[src/rtl/pooling_layer_sequencer_pkg.sv]
// rtl/pooling_layer_sequencer_pkg.sv - shared definitions for the pooling layer sequencer
// Contents: sequencer state encoding (ST_IDLE, ST_STREAM, ST_DRAIN, ST_DONE)
//           and the PERIOD clock-period macro used by the benches.
`ifndef PERIOD
`define PERIOD 10
`endif

package definitions;
  typedef enum logic [1:0] {
    ST_IDLE   = 2'd0,
    ST_STREAM = 2'd1,
    ST_DRAIN  = 2'd2,
    ST_DONE   = 2'd3
  } seq_state_t;
endpackage

[src/rtl/pooling_layer_sequencer_skid_buffer.sv]
// rtl/pooling_layer_sequencer_skid_buffer.sv - 2-entry skid buffer for pooled pixels
// Ports: clk, rst_n (async active-low), enq/enq_data (write side),
//        deq (read side, ignored when empty), free_count (free entries after
//        this cycle's dequeue), out_valid/out_data (registered head entry).
module pool_skid_buffer #(
  parameter int WIDTH = 24
) (
  input  logic             clk,
  input  logic             rst_n,
  input  logic             enq,
  input  logic [WIDTH-1:0] enq_data,
  input  logic             deq,
  output logic [1:0]       free_count,
  output logic             out_valid,
  output logic [WIDTH-1:0] out_data
);
  logic             v1;
  logic [WIDTH-1:0] mem1;
  logic             deq_ok;

  assign deq_ok     = deq && out_valid;
  // Counting the dequeue as space lets a full buffer accept while draining.
  assign free_count = 2'd2 - {1'b0, out_valid} - {1'b0, v1} + {1'b0, deq_ok};

  always_ff @(posedge clk or negedge rst_n) begin
    if (!rst_n) begin
      out_valid <= 1'b0;
      v1        <= 1'b0;
      out_data  <= '0;
      mem1      <= '0;
    end else if (deq_ok) begin
      if (v1) begin
        out_data <= mem1;
        if (enq) mem1 <= enq_data;
        else     v1   <= 1'b0;
      end else if (enq) begin
        out_data <= enq_data;
      end else begin
        out_valid <= 1'b0;
      end
    end else if (enq) begin
      // Head is only written when empty, so it holds steady under backpressure.
      if (!out_valid) begin
        out_data  <= enq_data;
        out_valid <= 1'b1;
      end else if (!v1) begin
        mem1 <= enq_data;
        v1   <= 1'b1;
      end
    end
  end
endmodule

[src/rtl/pooling_layer_sequencer.sv]
// rtl/pooling_layer_sequencer.sv - frame-level controller for pooling_layer
// Ports: clk, rst_n (async active-low), start pulse; src_data/src_valid/src_ready
//        upstream pixels; pool_clk_en/pool_data drive the pooling layer and
//        pool_out_data/pool_valid return its results; dst_data/dst_valid/dst_ready
//        downstream via a skid buffer; busy, frame_done pulse, sticky count_error.
// Option: define POOL_SEQ_PERF_EN to add the 32-bit stall_cycles counter output.
module pooling_layer_sequencer
  import definitions::*;
#(
  parameter int D_WIDTH       = 8,
  parameter int CHANNELS      = 3,
  parameter int IMAGE_WIDTH   = 64,
  parameter int IMAGE_HEIGHT  = 32,
  parameter int STRIDE        = 2,
  parameter int FLUSH_CYCLES  = 4,
  parameter int DRAIN_TIMEOUT = 64
) (
  input  logic                        clk,
  input  logic                        rst_n,
  input  logic                        start,
  input  logic [D_WIDTH*CHANNELS-1:0] src_data,
  input  logic                        src_valid,
  output logic                        src_ready,
  output logic                        pool_clk_en,
  output logic [D_WIDTH*CHANNELS-1:0] pool_data,
  input  logic [D_WIDTH*CHANNELS-1:0] pool_out_data,
  input  logic                        pool_valid,
  output logic [D_WIDTH*CHANNELS-1:0] dst_data,
  output logic                        dst_valid,
  input  logic                        dst_ready,
  output logic                        busy,
  output logic                        frame_done,
  output logic                        count_error
`ifdef POOL_SEQ_PERF_EN
  ,
  output logic [31:0]                 stall_cycles
`endif
);
  localparam int PW       = D_WIDTH * CHANNELS;
  localparam int TOTAL_IN = IMAGE_WIDTH * IMAGE_HEIGHT;
  localparam int EXP_OUT  = TOTAL_IN / (STRIDE * STRIDE);
  localparam int IN_W     = $clog2(TOTAL_IN + 1);
  localparam int OUT_W    = $clog2(EXP_OUT + 1);
  localparam int FL_W     = $clog2(FLUSH_CYCLES + 1);
  localparam int TO_W     = $clog2(DRAIN_TIMEOUT + 1);

  seq_state_t       state;
  logic [IN_W-1:0]  in_cnt;
  logic [OUT_W-1:0] out_cnt;
  logic [FL_W-1:0]  flush_cnt;
  logic [TO_W-1:0]  drain_cnt;
  logic [1:0]       skid_free;
  logic             space, enq, pv_err;

  assign space  = (skid_free != 2'd0);
  assign enq    = pool_valid && space;
  // A result beyond the expected count, or one with nowhere to go, is an error.
  assign pv_err = pool_valid && (!space || (out_cnt == OUT_W'(EXP_OUT)));

  always_comb begin
    src_ready   = 1'b0;
    pool_clk_en = 1'b0;
    pool_data   = '0;
    case (state)
      ST_STREAM: begin
        pool_clk_en = src_valid && space;
        src_ready   = pool_clk_en;
        pool_data   = src_data;
      end
      ST_DRAIN: pool_clk_en = space && (flush_cnt != FL_W'(FLUSH_CYCLES));
      default: ;
    endcase
  end

  pool_skid_buffer #(.WIDTH(PW)) u_skid (
    .clk       (clk),
    .rst_n     (rst_n),
    .enq       (enq),
    .enq_data  (pool_out_data),
    .deq       (dst_ready),
    .free_count(skid_free),
    .out_valid (dst_valid),
    .out_data  (dst_data)
  );

  always_ff @(posedge clk or negedge rst_n) begin
    if (!rst_n) begin
      state       <= ST_IDLE;
      in_cnt      <= '0;
      out_cnt     <= '0;
      flush_cnt   <= '0;
      drain_cnt   <= '0;
      busy        <= 1'b0;
      frame_done  <= 1'b0;
      count_error <= 1'b0;
    end else begin
      frame_done <= 1'b0;
      if (enq && out_cnt != OUT_W'(EXP_OUT)) out_cnt <= out_cnt + 1'b1;
      if (pv_err) count_error <= 1'b1;
      case (state)
        ST_IDLE: begin
          // Clears placed after the pool_valid updates so they take priority.
          if (start) begin
            state       <= ST_STREAM;
            busy        <= 1'b1;
            in_cnt      <= '0;
            out_cnt     <= '0;
            count_error <= 1'b0;
          end
        end
        ST_STREAM: begin
          if (src_valid && src_ready) begin
            if (in_cnt != IN_W'(TOTAL_IN)) in_cnt <= in_cnt + 1'b1;
            if (in_cnt == IN_W'(TOTAL_IN - 1)) begin
              state     <= ST_DRAIN;
              flush_cnt <= '0;
              drain_cnt <= '0;
            end
          end
        end
        ST_DRAIN: begin
          if (pool_clk_en) flush_cnt <= flush_cnt + 1'b1;
          if (drain_cnt != TO_W'(DRAIN_TIMEOUT)) drain_cnt <= drain_cnt + 1'b1;
          if (out_cnt == OUT_W'(EXP_OUT) && !dst_valid) begin
            state      <= ST_DONE;
            frame_done <= !(count_error || pv_err);
          end else if (drain_cnt == TO_W'(DRAIN_TIMEOUT - 1)) begin
            state       <= ST_DONE;
            count_error <= 1'b1;
          end
        end
        ST_DONE: begin
          state <= ST_IDLE;
          busy  <= 1'b0;
        end
        default: state <= ST_IDLE;
      endcase
    end
  end

`ifdef POOL_SEQ_PERF_EN
  always_ff @(posedge clk or negedge rst_n) begin
    if (!rst_n)
      stall_cycles <= '0;
    else if (state == ST_IDLE && start)
      stall_cycles <= '0;
    else if (state == ST_STREAM && src_valid && !pool_clk_en)
      stall_cycles <= stall_cycles + 32'd1;
  end
`endif
endmodule

[config.mk]
export PLATFORM = ihp-sg13g2
export DESIGN_NAME = pooling_layer_sequencer
export DESIGN_NICKNAME = d
export VERILOG_FILES = /design/src/rtl/pooling_layer_sequencer_pkg.sv /design/src/rtl/pooling_layer_sequencer_skid_buffer.sv /design/src/rtl/pooling_layer_sequencer.sv
export SDC_FILE = /design/constraint.sdc
export NUM_CORES = 1
export LEC_CHECK = 0
export BUFFER_PORTS_ARGS = -buffer_cell sg13g2_buf_4
export CAP_MARGIN = 30
export CORE_MARGIN = 20
export CORE_UTILIZATION = 40
export CTS_BUF_LIST = sg13g2_buf_4 sg13g2_buf_8
export CTS_CLUSTER_SIZE = 7
export DETAILED_ROUTE_END_ITERATION = 10
export PLACE_DENSITY = 0.6
export SLEW_MARGIN = 20
export SYNTH_ARGS = -nofsm -noshare
export SYNTH_HDL_FRONTEND = slang
export SYNTH_SLANG_ARGS = --single-unit
[constraint.sdc]
create_clock -name clk -period 1.4 [get_ports clk]
set_input_delay 0.07 -clock clk [delete_from_list [all_inputs] [get_ports clk]]
set_output_delay 0.07 -clock clk [all_outputs]
set_load 0.05 [all_outputs]
Word-level counts from Yosys, hierarchy flattened
Index checks and enable logic that the tools add are counted.

Register bits after elaboration: 87. Bits in latches: 0. RAM bits: 0. Bits in read-only memories: 0. Input port bits: 54. Output and inout bits: 54. Word-level logic and storage cells: 124. Memories: 0.

Add/sub/neg operators: 7. Multipliers: 0. Div/mod/pow operators: 0. $lt $le $gt $ge: 0. Equal/unequal tests: 23. Shifts and indexed selects: 0. Mux-type cells: 52. Bitwise gates (word level): 0. Reduce and logical (&&, ||, !) cells: 30.

Operator list (count): 24-bit two-way mux (11); 12-bit two-way mux (3); 10-bit two-way mux (3); 12-bit one-hot mux with 2 select lines (1); 2-bit != test, second input constant (11); 7-bit two-way mux (3); 1-bit two-way mux (17); 4-bit AND reduction (4); 7-bit one-hot mux with 2 select lines (1); 2-bit nonzero test (7); 12-bit by 1-bit adder with 12-bit output, second input constant (1); 12-bit by 11-bit == test with 1-bit output, second input constant (1); 12-bit != test, second input constant (1); 10-bit by 1-bit adder with 10-bit output, second input constant (1); 10-bit == test, second input constant (1); 2-bit two-way mux (5); 10-bit != test, second input constant (1); 3-bit two-way mux (3); 1-bit logical AND (8); 2-bit one-hot mux with 4 select lines (1); 7-bit by 1-bit adder with 7-bit output, second input constant (1); 7-bit by 6-bit == test with 1-bit output, second input constant (1); 7-bit != test, second input constant (1); 3-bit != test, second input constant (2); 15 further kinds (23).

Longest topological paths before layout
Gate-level depths: netlist of the first run.

Word-level depth: 11. Gate-level depth with buffers: 8. Mapped depth without buffers: 5.

Hierarchy
Synthesis of the first run repeated with hierarchy kept, for this count alone.

Cell total of the unflattened synthesis: 535. Area total of the unflattened synthesis: 8836.1 um^2.

Modules (own cells, without submodules): pool_skid_buffer (instances 1, cells each 281, area an instance 5004.1 um^2, seq. area each 2449.4 um^2); pooling_layer_sequencer (instances 1, cells each 254, area an instance 3832.0 um^2, seq. area each 1812.6 um^2).

Worst setup path after synthesis of the first run
OpenSTA, ideal clock, no wires.

Path kind: reg-to-reg. From: reg u_skid.out_valid. To: reg in_cnt[6]. Arrival: 1.097 ns. Setup slack: 0.181 ns. Stages on the path, launching flop included: 9. Buffers on the path: 3. Clock period less this slack: 1.219 ns. Cells stage by stage: dfrbpq_1 buf_8 nand3b_1 buf_8 nand3_1 buf_4 inv_8 nand4_1 mux2_1.

Longest elaborated chain between the ends: 9. Elaborated cells between the ends (all ways): 10. Those cells by class: add/sub (3); eq/ne (1); mux (1); reduce/logical (5).

Ends and longest elaborated chain: start, declared (RTL line pooling_layer_sequencer_skid_buffer.sv:14) `output logic out_valid,`; start signal, assigned (RTL line pooling_layer_sequencer_skid_buffer.sv:27) `out_valid <= 1'b0;`; start signal, assigned (RTL line pooling_layer_sequencer_skid_buffer.sv:39) `out_valid <= 1'b0;`; start signal, assigned (RTL line pooling_layer_sequencer_skid_buffer.sv:45) `out_valid <= 1'b1;`; 2-bit by 1-bit subtractor with 2-bit output (2 in a row) (RTL line pooling_layer_sequencer_skid_buffer.sv:23) `assign free_count = 2'd2 - {1'b0, out_valid} - {1'b0, v1} + {1'b0, deq_ok};`; 2-bit by 1-bit adder with 2-bit output * (RTL line pooling_layer_sequencer_skid_buffer.sv:23); 2-bit nonzero test * (RTL line pooling_layer_sequencer.sv:55) `assign space = (skid_free != 2'd0);`; 1-bit logical AND * (RTL line pooling_layer_sequencer.sv:66) `pool_clk_en = src_valid && space;`; 1-bit two-way mux * (RTL line pooling_layer_sequencer.sv:64) `case (state)`; via src_ready (RTL line pooling_layer_sequencer.sv:23) `output logic src_ready,`; 1-bit logical AND * (RTL line pooling_layer_sequencer.sv:112) `if (src_valid && src_ready) begin`; 2-bit != test (no line) *; 4-bit AND reduction (no line) *; end signal, assigned (RTL line pooling_layer_sequencer.sv:113) `if (in_cnt != IN_W'(TOTAL_IN)) in_cnt <= in_cnt + 1'b1;`; end, declared (RTL line pooling_layer_sequencer.sv:48) `logic [IN_W-1:0] in_cnt;`.

The timed path passes the listed nets; every way through them passes the cells marked *. A chain may end at the register's enable or synchronous reset.

Final worst setup path of the first run
From: reg state[0]. To: out src_ready.

Longest elaborated chain between the ends: 2.

Ends and longest elaborated chain: start, declared (RTL line pooling_layer_sequencer.sv:47) `seq_state_t state;`; start signal, assigned (RTL line pooling_layer_sequencer.sv:88) `state <= ST_IDLE;`; start signal, assigned (RTL line pooling_layer_sequencer.sv:104) `state <= ST_STREAM;`; start signal, assigned (RTL line pooling_layer_sequencer.sv:115) `state <= ST_DRAIN;`; 2-bit by 1-bit == test with 1-bit output (RTL line pooling_layer_sequencer.sv:64); 1-bit two-way mux (RTL line pooling_layer_sequencer.sv:64); end, declared (RTL line pooling_layer_sequencer.sv:23).

No other way between the ends.

==> results of run 1 <==
[cell usage after synthesis (6+ instances only)]
library cell / n / area, µm²
sg13g2_inv_1: 10 / 54.4
sg13g2_nand2b_1: 6 / 54.4
sg13g2_o21ai_1: 25 / 227
sg13g2_nand3_1: 17 / 154
sg13g2_and2_1: 32 / 290
sg13g2_buf_8: 13 / 307
sg13g2_nor2_1: 16 / 116
sg13g2_dfrbpq_1: 87 / 4260
sg13g2_a21oi_1: 11 / 99.8
sg13g2_mux2_1: 75 / 1360
sg13g2_nand2_1: 18 / 131
sg13g2_or3_1: 6 / 76.2
sg13g2_nor3_1: 6 / 54.4
sg13g2_nor2b_1: 9 / 81.6
sg13g2_buf_2: 16 / 145
sg13g2_xor2_1: 8 / 116
sg13g2_nand4_1: 17 / 185
sg13g2_nand3b_1: 7 / 88.9
[worst min path at each step]
stage | startpoint | to | slack [ps]
6_report | dst_ready | u_skid.v1 | 20
5_1_grt | pool_out_data[17] | u_skid.mem1[17] | 10
4_1_cts | dst_ready | u_skid.v1 | 10
3_5_place_dp | dst_ready | u_skid.v1 | 250
3_3_place_gp | dst_ready | u_skid.v1 | 260
2_1_floorplan | dst_ready | u_skid.v1 | 150
[registers in the layout, summed over array words and instances (netlist names)]
name / count
drain_cnt: 7
busy: 1
out_cnt: 10
in_cnt: 12
u_skid.v1: 1
u_skid.out_data: 24
u_skid.mem1: 24
u_skid.out_valid: 1
flush_cnt: 3
state: 2
count_error: 1
frame_done: 1
[power by group through the flow]
stage               clock network (mW)  logic [mW]  registers, mW
CTS                               1.59        1.74           4.25
detailed placement                   0        1.73           4.28
global route                      1.68        1.83           4.29
global placement                     0        1.72           4.27
finish                            1.55        1.71           4.25
floorplan                            0       0.880           4.56
[layout make-up]
| class | instances | share of cell area (%) |
|---|---|---|
| clock buffer | 17 | 3.95 |
| clock inverter | 9 | 0.483 |
| sequential | 87 | 42.0 |
| timing repair buffer | 156 | 19.2 |
| multi-input combinational | 282 | 33.6 |
| inverter | 11 | 0.716 |
[layer usage]
| metal | up-vias | part of all wire [%] | track usage, % |
|---|---|---|---|
| Metal5 | - | 0 | 0 |
| Metal1 | 1802 | - | - |
| Metal4 | 0 | 0.95 | 0 |
| Metal2 | 1595 | 58 | 16.9 |
| Metal3 | 41 | 41 | 9.50 |
[timing repair]
action | CTS | global route
hold buffers | 0 | 0
setup buffers | 0 | 1
resized for setup | 3 | 3
endpoints found under the setup margin | 9 | 9
[worst max-delay path: stages, from the launching register on]
cell and delay [ps]:
sg13g2_dfrbpq_1 220, sg13g2_nor2b_2 140, sg13g2_buf_1 110, sg13g2_nand3_1 200, sg13g2_buf_8 150, sg13g2_inv_8 30
sg13g2_buf_4 120
[per-stage QoR]
step / hold slack, ps / utilization (%) / power (mW)
CTS: 12.6 / 50.6 / 7.58
detailed placement: 255 / 48.3 / 6.01
floorplan: 151 / - / 5.44
finish: 24.7 / 50.7 / 7.52
global placement: 256 / 48.3 / 5.99
global route: 13.7 / 50.7 / 7.80
[logic make-up (layout without fill, tap and decap cells)]
group / count (synthesis) / after routing
multiplexers: 75 / 75
buffers and inverters: 46 / 193
AND/OR/NAND/NOR: 154 / 154
XOR/XNOR: 9 / 9
AO/OA/AOI/OAI: 44 / 44
flip-flops: 87 / 87
==> metrics.txt, run 1 <==
# TYPE chip_impl_metric gauge
chip_impl_metric{name="worst_slew_pin_slew",unit="ps"} 262
chip_impl_metric{name="cts_buffer_depth",unit=""} 2
chip_impl_metric{name="slew_headroom",unit="%"} 89.6
chip_impl_metric{name="finalHoldViolCount",unit=""} 0
chip_impl_info{name="worst_setup_path_startpoint",value="state[0]"} 1
chip_impl_info{name="synth_comb_area_leader",value="simple AND/OR/NAND/NOR gates"} 1
chip_impl_metric{name="grt_use_total",unit="%"} 6.37
chip_impl_metric{name="drc_errors",unit=""} 0
chip_impl_metric{name="first_global_vias",unit=""} 3601
chip_impl_info{name="cts_root_buffer",value="sg13g2_buf_8"} 1
chip_impl_metric{name="area_delta_synth_final",unit="%"} 22.9
chip_impl_metric{name="wl_per_cell",unit="µm"} 28.3
chip_impl_metric{name="required",unit="ps"} 1330
chip_impl_metric{name="avgViaCountPerCell",unit=""} 6.12
chip_impl_metric{name="drtPass1Iterations",unit=""} 4
chip_impl_metric{name="finish.cell_count_without_fillers",unit=""} 562
chip_impl_metric{name="tritoncts.num_buffers",unit=""} 17
chip_impl_metric{name="reg_power_share",unit="%"} 56.5
chip_impl_metric{name="place_inst",unit=""} 535
chip_impl_metric{name="synth.cell_area",unit="µm²"} 8250
chip_impl_metric{name="max_cap_violations",unit=""} 0
chip_impl_metric{name="post-route-min-period",unit="ps"} 1270
chip_impl_info{name="failed_checks",value="max-fanout violations"} 1
chip_impl_info{name="worstSetupEndpointType",value="primary output"} 1
chip_impl_metric{name="synth_compound_gate_area_share",unit="%"} 5.19
chip_impl_metric{name="post-route-cell-area",unit="µm²"} 10100
chip_impl_info{name="layout_commonest_cell",value="sg13g2_buf_4"} 1
chip_impl_metric{name="floorplan.core_area",unit="µm²"} 20000
chip_impl_metric{name="vias",unit=""} 3438
chip_impl_metric{name="drv_fanout",unit=""} 1
chip_impl_metric{name="design.final.nets",unit=""} 609
chip_impl_metric{name="synthSimpleGateAreaFrac",unit="%"} 18.0
chip_impl_metric{name="tns",unit="ps"} 0
chip_impl_metric{name="p_comb_share",unit="%"} 22.8
chip_impl_metric{name="grt_start_max_net_pins",unit=""} 17
chip_impl_metric{name="grt_first_pass_wirelength",unit="mm"} 24.5
chip_impl_metric{name="ys_seq_elements",unit=""} 87
chip_impl_info{name="final_cell_mix",value="sg13g2_buf_4, sg13g2_dfrbpq_1, sg13g2_mux2_1"} 1
chip_impl_metric{name="weighted_congestion_at_the_end_of_routability_driven_global_placement",unit=""} 0.496
chip_impl_metric{name="cp.arrival",unit="ps"} 1200
chip_impl_metric{name="drive_gt1_share",unit="%"} 25.6
chip_impl_metric{name="number_of_antenna_violations_at_the_first_check_in_global_routing",unit=""} 0
chip_impl_metric{name="chipWidth",unit="µm"} 184
chip_impl_info{name="grt_setup_unrepaired",value="no"} 1
chip_impl_metric{name="cellInternalPower",unit="mW"} 5.73
chip_impl_metric{name="antenna_cells",unit=""} 0
chip_impl_metric{name="drt_wl_total",unit="mm"} 15.9
chip_impl_metric{name="synth_sequential_area_ratio",unit="%"} 51.6
chip_impl_metric{name="max_freq",unit="MHz"} 788
chip_impl_metric{name="cts_sink_cnt",unit=""} 87
chip_impl_metric{name="synth.avg_cell_area",unit="µm²"} 19.9
chip_impl_metric{name="die_area",unit="µm²"} 33700
chip_impl_metric{name="static-leakage-power",unit="nW"} 696
chip_impl_metric{name="n_tap_cell",unit=""} 0
chip_impl_metric{name="finalClockSkew",unit="ps"} 4.91
chip_impl_metric{name="cts.htree.levels",unit=""} 4
chip_impl_metric{name="slew_violations",unit=""} 0
chip_impl_info{name="worstSetupStartpointType",value="flop"} 1
chip_impl_metric{name="io_buffers",unit=""} 107
chip_impl_metric{name="place_worst_setup_slack",unit="ps"} 148
chip_impl_metric{name="clockPowerShare",unit="%"} 20.7
chip_impl_metric{name="route.antenna.remaining_nets",unit=""} 0
chip_impl_metric{name="io_pins",unit=""} 108
chip_impl_metric{name="dp_hpwl",unit="mm"} 12.6
chip_impl_info{name="outcome",value="finished with violations"} 1
chip_impl_metric{name="floorplan.initialDensity",unit="%"} 41.3
chip_impl_metric{name="rr_worst_depth",unit=""} 8
chip_impl_metric{name="min_delay_path_depth",unit=""} 2
chip_impl_info{name="worst-setup-path-type",value="flop to primary output"} 1
chip_impl_metric{name="multi_input_area",unit="µm²"} 3410
chip_impl_metric{name="regToRegSetupSlack",unit="ps"} 130
chip_impl_metric{name="yosys.cell_types.count",unit=""} 34
chip_impl_metric{name="synth_xor_area_share",unit="%"} 1.58
chip_impl_metric{name="fp-row-count",unit=""} 37
chip_impl_metric{name="grt_remaining_overflow",unit=""} 0
chip_impl_metric{name="final_worst_path_cycle_share",unit="%"} 90.6
chip_impl_metric{name="post_synth_mux_area_share",unit="%"} 16.5
chip_impl_info{name="tritoncts",value="done"} 1
chip_impl_metric{name="placedInstanceArea",unit="µm²"} 9670
chip_impl_metric{name="fin_ws",unit="ps"} 131
chip_impl_metric{name="metal2Wirelength",unit="mm"} 9.27
chip_impl_metric{name="die_height",unit="µm"} 184
chip_impl_info{name="ys_dominant_reg_cell",value="sg13g2_dfrbpq_1"} 1
chip_impl_metric{name="area.sequential",unit="µm²"} 4260
chip_impl_info{name="holdCritPathClass",value="primary input to flop"} 1
chip_impl_metric{name="worst-path-max-fanout",unit=""} 8
chip_impl_metric{name="nFillCells",unit=""} 1098
chip_impl_metric{name="power_density",unit="nW/µm²"} 741
chip_impl_metric{name="p_sw",unit="mW"} 1.79
chip_impl_metric{name="post_synth_inst_count",unit=""} 415
chip_impl_metric{name="timing.final.setup_violations",unit=""} 0
chip_impl_metric{name="cts_clk_pin_slew_worst_paths",unit="ps"} 30
chip_impl_metric{name="switching_share",unit="%"} 23.8
chip_impl_metric{name="synth_nets",unit=""} 469
chip_impl_metric{name="synth-warning-count",unit=""} 1
chip_impl_metric{name="max-vdd-ir-drop",unit="mV"} 11.4
chip_impl_metric{name="detailed_router_s_first_iteration_violation_count",unit=""} 101
chip_impl_info{name="critical_path.endpoint",value="src_ready"} 1
chip_impl_metric{name="clk-insertion-delay-late",unit="ps"} 230
chip_impl_info{name="worstReg2RegStart",value="state[0]"} 1
chip_impl_info{name="crit-reg2reg-capture",value="in_cnt[11]"} 1
chip_impl_metric{name="dr_wl_metal4",unit="µm"} 151
chip_impl_metric{name="detailroute.wirelength.metal3",unit="mm"} 6.46
Power figures use the tool's default switching activity.
==> run 2, diff against run 1 <==
--- a/config.mk
+++ b/config.mk
@@ -8,11 +8,11 @@
 export BUFFER_PORTS_ARGS = -buffer_cell sg13g2_buf_4
 export CAP_MARGIN = 30
 export CORE_MARGIN = 20
-export CORE_UTILIZATION = 40
+export CORE_UTILIZATION = 55
 export CTS_BUF_LIST = sg13g2_buf_4 sg13g2_buf_8
 export CTS_CLUSTER_SIZE = 7
 export DETAILED_ROUTE_END_ITERATION = 10
-export PLACE_DENSITY = 0.6
+export PLACE_DENSITY = 0.8
 export SLEW_MARGIN = 20
 export SYNTH_ARGS = -nofsm -noshare
 export SYNTH_HDL_FRONTEND = slang
==> metrics.txt, run 2 (synthesized netlist as in run 1, its figures left out) <==
# TYPE chip_impl_metric gauge
chip_impl_info{name="outcome",value="finished with violations"} 1
chip_impl_info{name="failed_checks",value="max-fanout violations"} 1
chip_impl_metric{name="io_pins",unit=""} 108
chip_impl_metric{name="finalHoldViolCount",unit=""} 0
chip_impl_info{name="crit-reg2reg-capture",value="drain_cnt[2]"} 1
chip_impl_metric{name="rr_worst_depth",unit=""} 6
chip_impl_metric{name="route.antenna.remaining_nets",unit=""} 0
chip_impl_info{name="worst_path_dominant_cell_family",value="buffers and inverters"} 1
chip_impl_metric{name="cts.htree.levels",unit=""} 4
chip_impl_metric{name="crit_path_max_incr_delay",unit="ps"} 210
chip_impl_info{name="worstReg2RegStart",value="u_skid.out_valid"} 1
chip_impl_metric{name="place_worst_setup_slack",unit="ps"} 166
chip_impl_metric{name="area_delta_synth_final",unit="%"} 28.3
chip_impl_metric{name="drive_gt1_share",unit="%"} 24.6
chip_impl_metric{name="required",unit="ps"} 1330
chip_impl_metric{name="final_worst_path_cycle_share",unit="%"} 94.4
chip_impl_metric{name="first_global_vias",unit=""} 3860
chip_impl_metric{name="timing.final.setup_violations",unit=""} 0
chip_impl_metric{name="worst_slew_pin_slew",unit="ps"} 382
chip_impl_metric{name="drv_fanout",unit=""} 1
chip_impl_metric{name="vias",unit=""} 3696
chip_impl_info{name="layout_commonest_cell",value="sg13g2_buf_4"} 1
chip_impl_metric{name="post-route-cell-area",unit="µm²"} 10600
chip_impl_metric{name="cts_clk_pin_slew_worst_paths",unit="ps"} 40
chip_impl_info{name="worst-setup-path-type",value="flop to primary output"} 1
chip_impl_metric{name="wl_per_cell",unit="µm"} 28.4
chip_impl_metric{name="drt_wl_total",unit="mm"} 16.7
chip_impl_metric{name="use_metal4",unit="%"} 0.209
chip_impl_metric{name="floorplan.initialDensity",unit="%"} 57.8
chip_impl_metric{name="placedInstanceArea",unit="µm²"} 9660
chip_impl_info{name="cp_slowest_cell",value="sg13g2_dfrbpq_2"} 1
chip_impl_metric{name="grt.metal2_usage",unit="%"} 25.3
chip_impl_metric{name="post-route-min-period",unit="ps"} 1320
chip_impl_metric{name="cts_buffer_depth",unit=""} 2
chip_impl_metric{name="fin_hold_ws",unit="ps"} 44.3
chip_impl_info{name="reg_top3",value="u_skid.mem1 (24), u_skid.out_data (24), in_cnt (12)"} 1
chip_impl_metric{name="grt_start_max_net_pins",unit=""} 17
chip_impl_metric{name="power_density",unit="nW/µm²"} 716
chip_impl_metric{name="n_tap_cell",unit=""} 0
chip_impl_info{name="holdCritPathClass",value="primary input to async pin"} 1
chip_impl_metric{name="routing_usage_on_metal3",unit="%"} 11.6
chip_impl_metric{name="floorplan.core_area",unit="µm²"} 14300
chip_impl_metric{name="grt_use_total",unit="%"} 8.84
chip_impl_metric{name="design.final.nets",unit=""} 636
chip_impl_metric{name="cts_sink_cnt",unit=""} 87
chip_impl_info{name="grt.busiest_layer",value="Metal2"} 1
chip_impl_metric{name="max-vdd-ir-drop",unit="mV"} 15.9
chip_impl_metric{name="static-leakage-power",unit="nW"} 329
chip_impl_metric{name="regToRegSetupSlack",unit="ps"} 120
chip_impl_metric{name="die_height",unit="µm"} 163
chip_impl_metric{name="fp-row-count",unit=""} 31
chip_impl_metric{name="weighted_congestion_at_the_end_of_routability_driven_global_placement",unit=""} 0.490
chip_impl_info{name="tritoncts",value="done"} 1
chip_impl_metric{name="finish.cell_count_without_fillers",unit=""} 589
chip_impl_info{name="grt_setup_unrepaired",value="yes"} 1
chip_impl_metric{name="worst-path-max-fanout",unit=""} 8
chip_impl_info{name="crit_chain",value="nor2b_2, buf_4, buf_2, buf_4, and2_1, buf_4"} 1
chip_impl_metric{name="drc_errors",unit=""} 0
chip_impl_info{name="final_cell_mix",value="sg13g2_buf_4, sg13g2_dfrbpq_1, sg13g2_mux2_1"} 1
chip_impl_info{name="worstSetupStartpointType",value="flop"} 1
chip_impl_metric{name="place_inst",unit=""} 533
chip_impl_metric{name="slew_headroom",unit="%"} 84.8
chip_impl_info{name="worstSetupEndpointType",value="primary output"} 1
chip_impl_metric{name="io_buffers",unit=""} 107
chip_impl_metric{name="dp_hpwl",unit="mm"} 12.2
chip_impl_info{name="critical-path-top-cell-by-count",value="sg13g2_buf_4"} 1
chip_impl_metric{name="grt_first_pass_wirelength",unit="mm"} 26.6
chip_impl_metric{name="antenna_cells",unit=""} 0
chip_impl_metric{name="slew_violations",unit=""} 0
chip_impl_metric{name="finalClockSkew",unit="ps"} 4.89
chip_impl_metric{name="clk-insertion-delay-late",unit="ps"} 330
chip_impl_metric{name="tritoncts.num_buffers",unit=""} 17
chip_impl_metric{name="critical_path_buf_inv_count",unit=""} 4
chip_impl_metric{name="max_freq",unit="MHz"} 757
chip_impl_metric{name="max_cap_violations",unit=""} 0
chip_impl_metric{name="nFillCells",unit=""} 575
chip_impl_metric{name="chipWidth",unit="µm"} 163
chip_impl_metric{name="detailed_router_s_first_iteration_violation_count",unit=""} 217
chip_impl_metric{name="cp_num_cells",unit=""} 6
chip_impl_info{name="cts_root_buffer",value="sg13g2_buf_4"} 1
chip_impl_metric{name="fin_ws",unit="ps"} 79.1
chip_impl_metric{name="drtPass1Iterations",unit=""} 4
chip_impl_info{name="worst_setup_path_startpoint",value="state[0]"} 1
chip_impl_metric{name="cp.arrival",unit="ps"} 1250
chip_impl_metric{name="number_of_antenna_violations_at_the_first_check_in_global_routing",unit=""} 0
chip_impl_metric{name="grt_remaining_overflow",unit=""} 0
chip_impl_metric{name="avgViaCountPerCell",unit=""} 6.28
chip_impl_metric{name="die_area",unit="µm²"} 26400
[run 2: stage by stage]
step	TNS (ps)	util (%)	power, mW
after CTS	0	74.1	7.58
after detailed placement	0	67.6	6.01
final	0	74.1	7.59
after floorplan	0	-	5.44
after global placement	0	67.6	5.97
after global routing	-27.0	74.1	7.86
[run 2: how the worst max path moves through the flow]
stage	slack [ps]	end
after global routing	-10	pool_data[11]
after global placement	210	state[0]
after floorplan	180	in_cnt[6]
final	80	pool_data[7]
after detailed placement	170	out_cnt[2]
after CTS	20	pool_data[11]
[run 2: area by class of cell]
class / instances / area, µm² / area share (%)
timing repair buffer: 183 / 2410 / 22.7
sequential: 87 / 4260 / 40.3
clock inverter: 9 / 49.0 / 0.462
inverter: 11 / 72.6 / 0.685
multi-input combinational: 282 / 3410 / 32.2
clock buffer: 17 / 392 / 3.70
[run 2: report_power, final]
group / internal, mW / switching [mW] / total, mW
clock: 0.880 / 0.634 / 1.51
sequential: 4.00 / 0.256 / 4.26
combinational: 0.868 / 0.949 / 1.82
total: 5.75 / 1.84 / 7.59
[run 2: what timing repair did]
item                                   CTS  global route
setup buffers                            2             0
setup endpoints to repair               10            17
gates resized for setup                  5             3
pin swaps                                1             0
endpoints found under the hold margin   27             0
hold buffers                            28             0
[run 2: layer usage]
layer,up-vias,routed length (µm)
Metal5,-,0
Metal4,0,783
Metal3,104,6030
Metal2,1725,9880
Metal1,1867,-
==> run 3, diff against run 2 <==
--- a/config.mk
+++ b/config.mk
@@ -5,14 +5,14 @@
 export SDC_FILE = /design/constraint.sdc
 export NUM_CORES = 1
 export LEC_CHECK = 0
+export ABC_AREA = 1
 export BUFFER_PORTS_ARGS = -buffer_cell sg13g2_buf_4
 export CAP_MARGIN = 30
-export CORE_MARGIN = 20
 export CORE_UTILIZATION = 55
 export CTS_BUF_LIST = sg13g2_buf_4 sg13g2_buf_8
 export CTS_CLUSTER_SIZE = 7
 export DETAILED_ROUTE_END_ITERATION = 10
-export PLACE_DENSITY = 0.8
+export PLACE_DENSITY = 0.81
 export SLEW_MARGIN = 20
 export SYNTH_ARGS = -nofsm -noshare
 export SYNTH_HDL_FRONTEND = slang
==> metrics.txt, run 3 <==
# TYPE chip_impl_metric gauge
chip_impl_info{name="outcome",value="finished with violations"} 1
chip_impl_info{name="failed_checks",value="max-fanout violations, negative setup slack"} 1
chip_impl_metric{name="timing.final.setup_violations",unit=""} 9
chip_impl_metric{name="detailroute.wirelength.metal3",unit="mm"} 6.95
chip_impl_metric{name="cts.htree.levels",unit=""} 4
chip_impl_info{name="synth_largest_area_cell",value="sg13g2_dfrbpq_1"} 1
chip_impl_metric{name="post-route-min-period",unit="ps"} 1470
chip_impl_metric{name="grt_use_total",unit="%"} 9.88
chip_impl_metric{name="antenna_cells",unit=""} 0
chip_impl_metric{name="n_tap_cell",unit=""} 0
chip_impl_info{name="cp_slowest_cell",value="sg13g2_dfrbpq_2"} 1
chip_impl_metric{name="finalClockSkew",unit="ps"} 6.51
chip_impl_metric{name="chipWidth",unit="µm"} 154
chip_impl_metric{name="fin_hold_ws",unit="ps"} 22.1
chip_impl_metric{name="cp.arrival",unit="ps"} 1660
chip_impl_metric{name="final_util",unit="%"} 78.9
chip_impl_info{name="worstSetupEndpointType",value="flop"} 1
chip_impl_metric{name="avgViaCountPerCell",unit=""} 5.69
chip_impl_info{name="critical-path-top-cell-by-count",value="sg13g2_buf_1"} 1
chip_impl_metric{name="floorplan.initialDensity",unit="%"} 56.0
chip_impl_metric{name="route.antenna.remaining_nets",unit=""} 0
chip_impl_metric{name="post-route-cell-area",unit="µm²"} 10900
chip_impl_info{name="holdCritPathClass",value="primary input to flop"} 1
chip_impl_metric{name="synth-warning-count",unit=""} 1
chip_impl_metric{name="cellInternalPower",unit="mW"} 6.23
chip_impl_metric{name="dr_wl_metal4",unit="µm"} 906
chip_impl_metric{name="grt_start_max_net_pins",unit=""} 17
chip_impl_info{name="reg_top3",value="u_skid.mem1 (24), u_skid.out_data (24), in_cnt (12)"} 1
chip_impl_metric{name="weighted_congestion_at_the_end_of_routability_driven_global_placement",unit=""} 0.583
chip_impl_metric{name="max_cap_violations",unit=""} 0
chip_impl_metric{name="total_power",unit="mW"} 9.05
chip_impl_info{name="worst_path_dominant_cell_family",value="buffers and inverters"} 1
chip_impl_metric{name="synthSimpleGateAreaFrac",unit="%"} 19.9
chip_impl_metric{name="vias",unit=""} 4306
chip_impl_metric{name="critical_path_buf_inv_count",unit=""} 14
chip_impl_metric{name="rr_worst_depth",unit=""} 17
chip_impl_metric{name="io_buffers",unit=""} 107
chip_impl_metric{name="clockPowerShare",unit="%"} 17.1
chip_impl_info{name="synth_most_common_cell",value="sg13g2_o21ai_1"} 1
chip_impl_metric{name="power_density",unit="nW/µm²"} 829
chip_impl_metric{name="placedInstanceArea",unit="µm²"} 9630
chip_impl_metric{name="first_global_vias",unit=""} 4241
chip_impl_metric{name="grt_first_pass_wirelength",unit="mm"} 27.0
chip_impl_metric{name="reg_power_share",unit="%"} 48.6
chip_impl_metric{name="synth_compound_gate_area_share",unit="%"} 16.5
chip_impl_metric{name="synth.cell_area",unit="µm²"} 7750
chip_impl_metric{name="synth.avg_cell_area",unit="µm²"} 14.8
chip_impl_metric{name="final_worst_path_cycle_share",unit="%"} 105
chip_impl_metric{name="grt_remaining_overflow",unit=""} 0
chip_impl_metric{name="floorplan.core_area",unit="µm²"} 13800
chip_impl_metric{name="p_comb_share",unit="%"} 34.3
chip_impl_metric{name="cts_sink_cnt",unit=""} 87
chip_impl_metric{name="max-vdd-ir-drop",unit="mV"} 13.5
chip_impl_metric{name="drive_gt1_share",unit="%"} 22.7
chip_impl_metric{name="slew_headroom",unit="%"} 87.9
chip_impl_metric{name="design.final.nets",unit=""} 798
chip_impl_metric{name="slew_violations",unit=""} 0
chip_impl_info{name="tritoncts",value="done"} 1
chip_impl_info{name="cts_root_buffer",value="sg13g2_buf_4"} 1
chip_impl_metric{name="drv_fanout",unit=""} 1
chip_impl_metric{name="nFillCells",unit=""} 544
chip_impl_info{name="grt_setup_unrepaired",value="yes"} 1
chip_impl_info{name="yosys-top-cells-area",value="sg13g2_dfrbpq_1, sg13g2_o21ai_1, sg13g2_nand2_1"} 1
chip_impl_metric{name="multi_input_area",unit="µm²"} 2900
chip_impl_info{name="netlist_top_cells_count",value="sg13g2_o21ai_1, sg13g2_inv_1, sg13g2_dfrbpq_1, sg13g2_nand2_1, sg13g2_nor2b_1"} 1
chip_impl_metric{name="finalHoldViolCount",unit=""} 0
chip_impl_metric{name="die_height",unit="µm"} 154
chip_impl_metric{name="cts_buffer_depth",unit=""} 2
chip_impl_info{name="final_cell_mix",value="sg13g2_o21ai_1, sg13g2_buf_4, sg13g2_inv_1"} 1
chip_impl_metric{name="post_synth_inst_count",unit=""} 523
chip_impl_info{name="synth_comb_area_leader",value="simple AND/OR/NAND/NOR gates"} 1
chip_impl_metric{name="cp_num_cells",unit=""} 17
chip_impl_metric{name="synth_sequential_area_ratio",unit="%"} 55.0
chip_impl_metric{name="required",unit="ps"} 1590
chip_impl_metric{name="min_delay_path_depth",unit=""} 3
chip_impl_metric{name="metal2Wirelength",unit="mm"} 9.37
chip_impl_metric{name="drt_wl_total",unit="mm"} 17.2
chip_impl_info{name="worst-setup-path-type",value="flop to flop"} 1
chip_impl_metric{name="post_synth_mux_area_share",unit="%"} 0
chip_impl_metric{name="io_pins",unit=""} 108
chip_impl_metric{name="fp-row-count",unit=""} 31
chip_impl_metric{name="area.sequential",unit="µm²"} 4270
chip_impl_metric{name="drc_errors",unit=""} 0
chip_impl_metric{name="worst-path-max-fanout",unit=""} 3
chip_impl_metric{name="fin_ws",unit="ps"} -72.4
chip_impl_metric{name="yosys.cell_types.count",unit=""} 23
chip_impl_metric{name="tritoncts.num_buffers",unit=""} 17
chip_impl_info{name="worstSetupStartpointType",value="flop"} 1
chip_impl_metric{name="max_freq",unit="MHz"} 679
chip_impl_metric{name="synth_nets",unit=""} 577
chip_impl_metric{name="post-synth-top-area-fraction",unit="%"} 55.0
chip_impl_metric{name="cts_clk_pin_slew_worst_paths",unit="ps"} 30
chip_impl_metric{name="clk-insertion-delay-late",unit="ps"} 340
chip_impl_info{name="layout_commonest_cell",value="sg13g2_o21ai_1"} 1
chip_impl_metric{name="drtPass1Iterations",unit=""} 4
chip_impl_metric{name="crit_path_max_incr_delay",unit="ps"} 190
chip_impl_metric{name="static-leakage-power",unit="nW"} 281
chip_impl_metric{name="area_delta_synth_final",unit="%"} 40.7
chip_impl_metric{name="number_of_antenna_violations_at_the_first_check_in_global_routing",unit=""} 0
chip_impl_metric{name="switching_share",unit="%"} 31.2
chip_impl_info{name="ys_dominant_reg_cell",value="sg13g2_dfrbpq_1"} 1
chip_impl_metric{name="synth_xor_area_share",unit="%"} 0
chip_impl_metric{name="die_area",unit="µm²"} 23600
chip_impl_metric{name="p_sw",unit="mW"} 2.82
chip_impl_metric{name="wl_per_cell",unit="µm"} 22.8
chip_impl_metric{name="ys_seq_elements",unit=""} 87
chip_impl_metric{name="worst_slew_pin_slew",unit="ps"} 304
chip_impl_metric{name="dp_hpwl",unit="mm"} 12.5
chip_impl_info{name="crit_chain",value="nand2_2, buf_1, buf_1, buf_1, buf_1, buf_1, buf_1, buf_1, buf_1, buf_1, buf_1, buf_1, buf_1, buf_1, buf_1, nand4_1, o21ai_1"} 1
chip_impl_metric{name="detailed_router_s_first_iteration_violation_count",unit=""} 288
==> run 3: through the flow <==
stage,std cells,setup WS [ps],TNS [ps]
floorplan,523,5.65,0
global placement,671,57.4,0
detailed placement,671,-56.1,-371
CTS,737,5.41,0
global route,757,-183,-2030
finish,757,-72.4,-349
==> run 3: timing repair <==
item / 4_1_cts / 5_1_grt
setup endpoints to repair: 22 / 35
hold endpoints to repair: 29 / 0
setup buffers: 7 / 24
hold buffers: 27 / 0
resized for setup: 11 / 27
pin swaps: 0 / 4
==> run 3: cell families after synthesis <==
group	count (synthesis)
buffers and inverters	114
flip-flops	87
AO/OA/AOI/OAI	138
AND/OR/NAND/NOR	184
==> run 3: tightest hold or removal path: stages <==
cell and delay, ps:
sg13g2_buf_4 70, sg13g2_nand2_1 50, sg13g2_a21o_1 100
==> run 3: path summary, 6_finish.rpt <==
path | slack (ps) | endpoint | startpoint
max in group asynchronous | 550 | u_skid.out_data[21] | rst_n
worst max register to register | -70 | in_cnt[1] | in_cnt[0]
worst min-delay path | 20 | u_skid.v1 | dst_ready
worst max-delay path | -70 | in_cnt[1] | in_cnt[0]
worst min register to register | 290 | u_skid.mem1[3] | u_skid.mem1[3]
min in group asynchronous | 330 | in_cnt[7] | rst_n
==> run 3: layout make-up <==
type | instances | area share [%]
flip-flops and latches | 87 | 39.1
clock inverters | 15 | 0.748
multi-input cells | 322 | 26.5
inverters | 92 | 4.64
clock buffers | 17 | 3.59
repair buffers | 224 | 25.4
==> run 3: power groups by stage <==
stage               clock network, mW  registers, mW  logic (mW)
floorplan                           0           4.74        1.37
global placement                    0           4.39        2.71
detailed placement                  0           4.41        2.79
CTS                              1.56           4.38        2.93
global route                     1.67           4.45        3.35
finish                           1.54           4.40        3.11
==> run 3: routing by layer <==
metal   GRT usage [%]  vias to the layer above  share of wire, %
Metal2           26.2                     1946                54
Metal3           14.4                      149                40
Metal5              0                        -             0.012
Metal1              -                     2209                 -
Metal4          0.368                        2               5.3
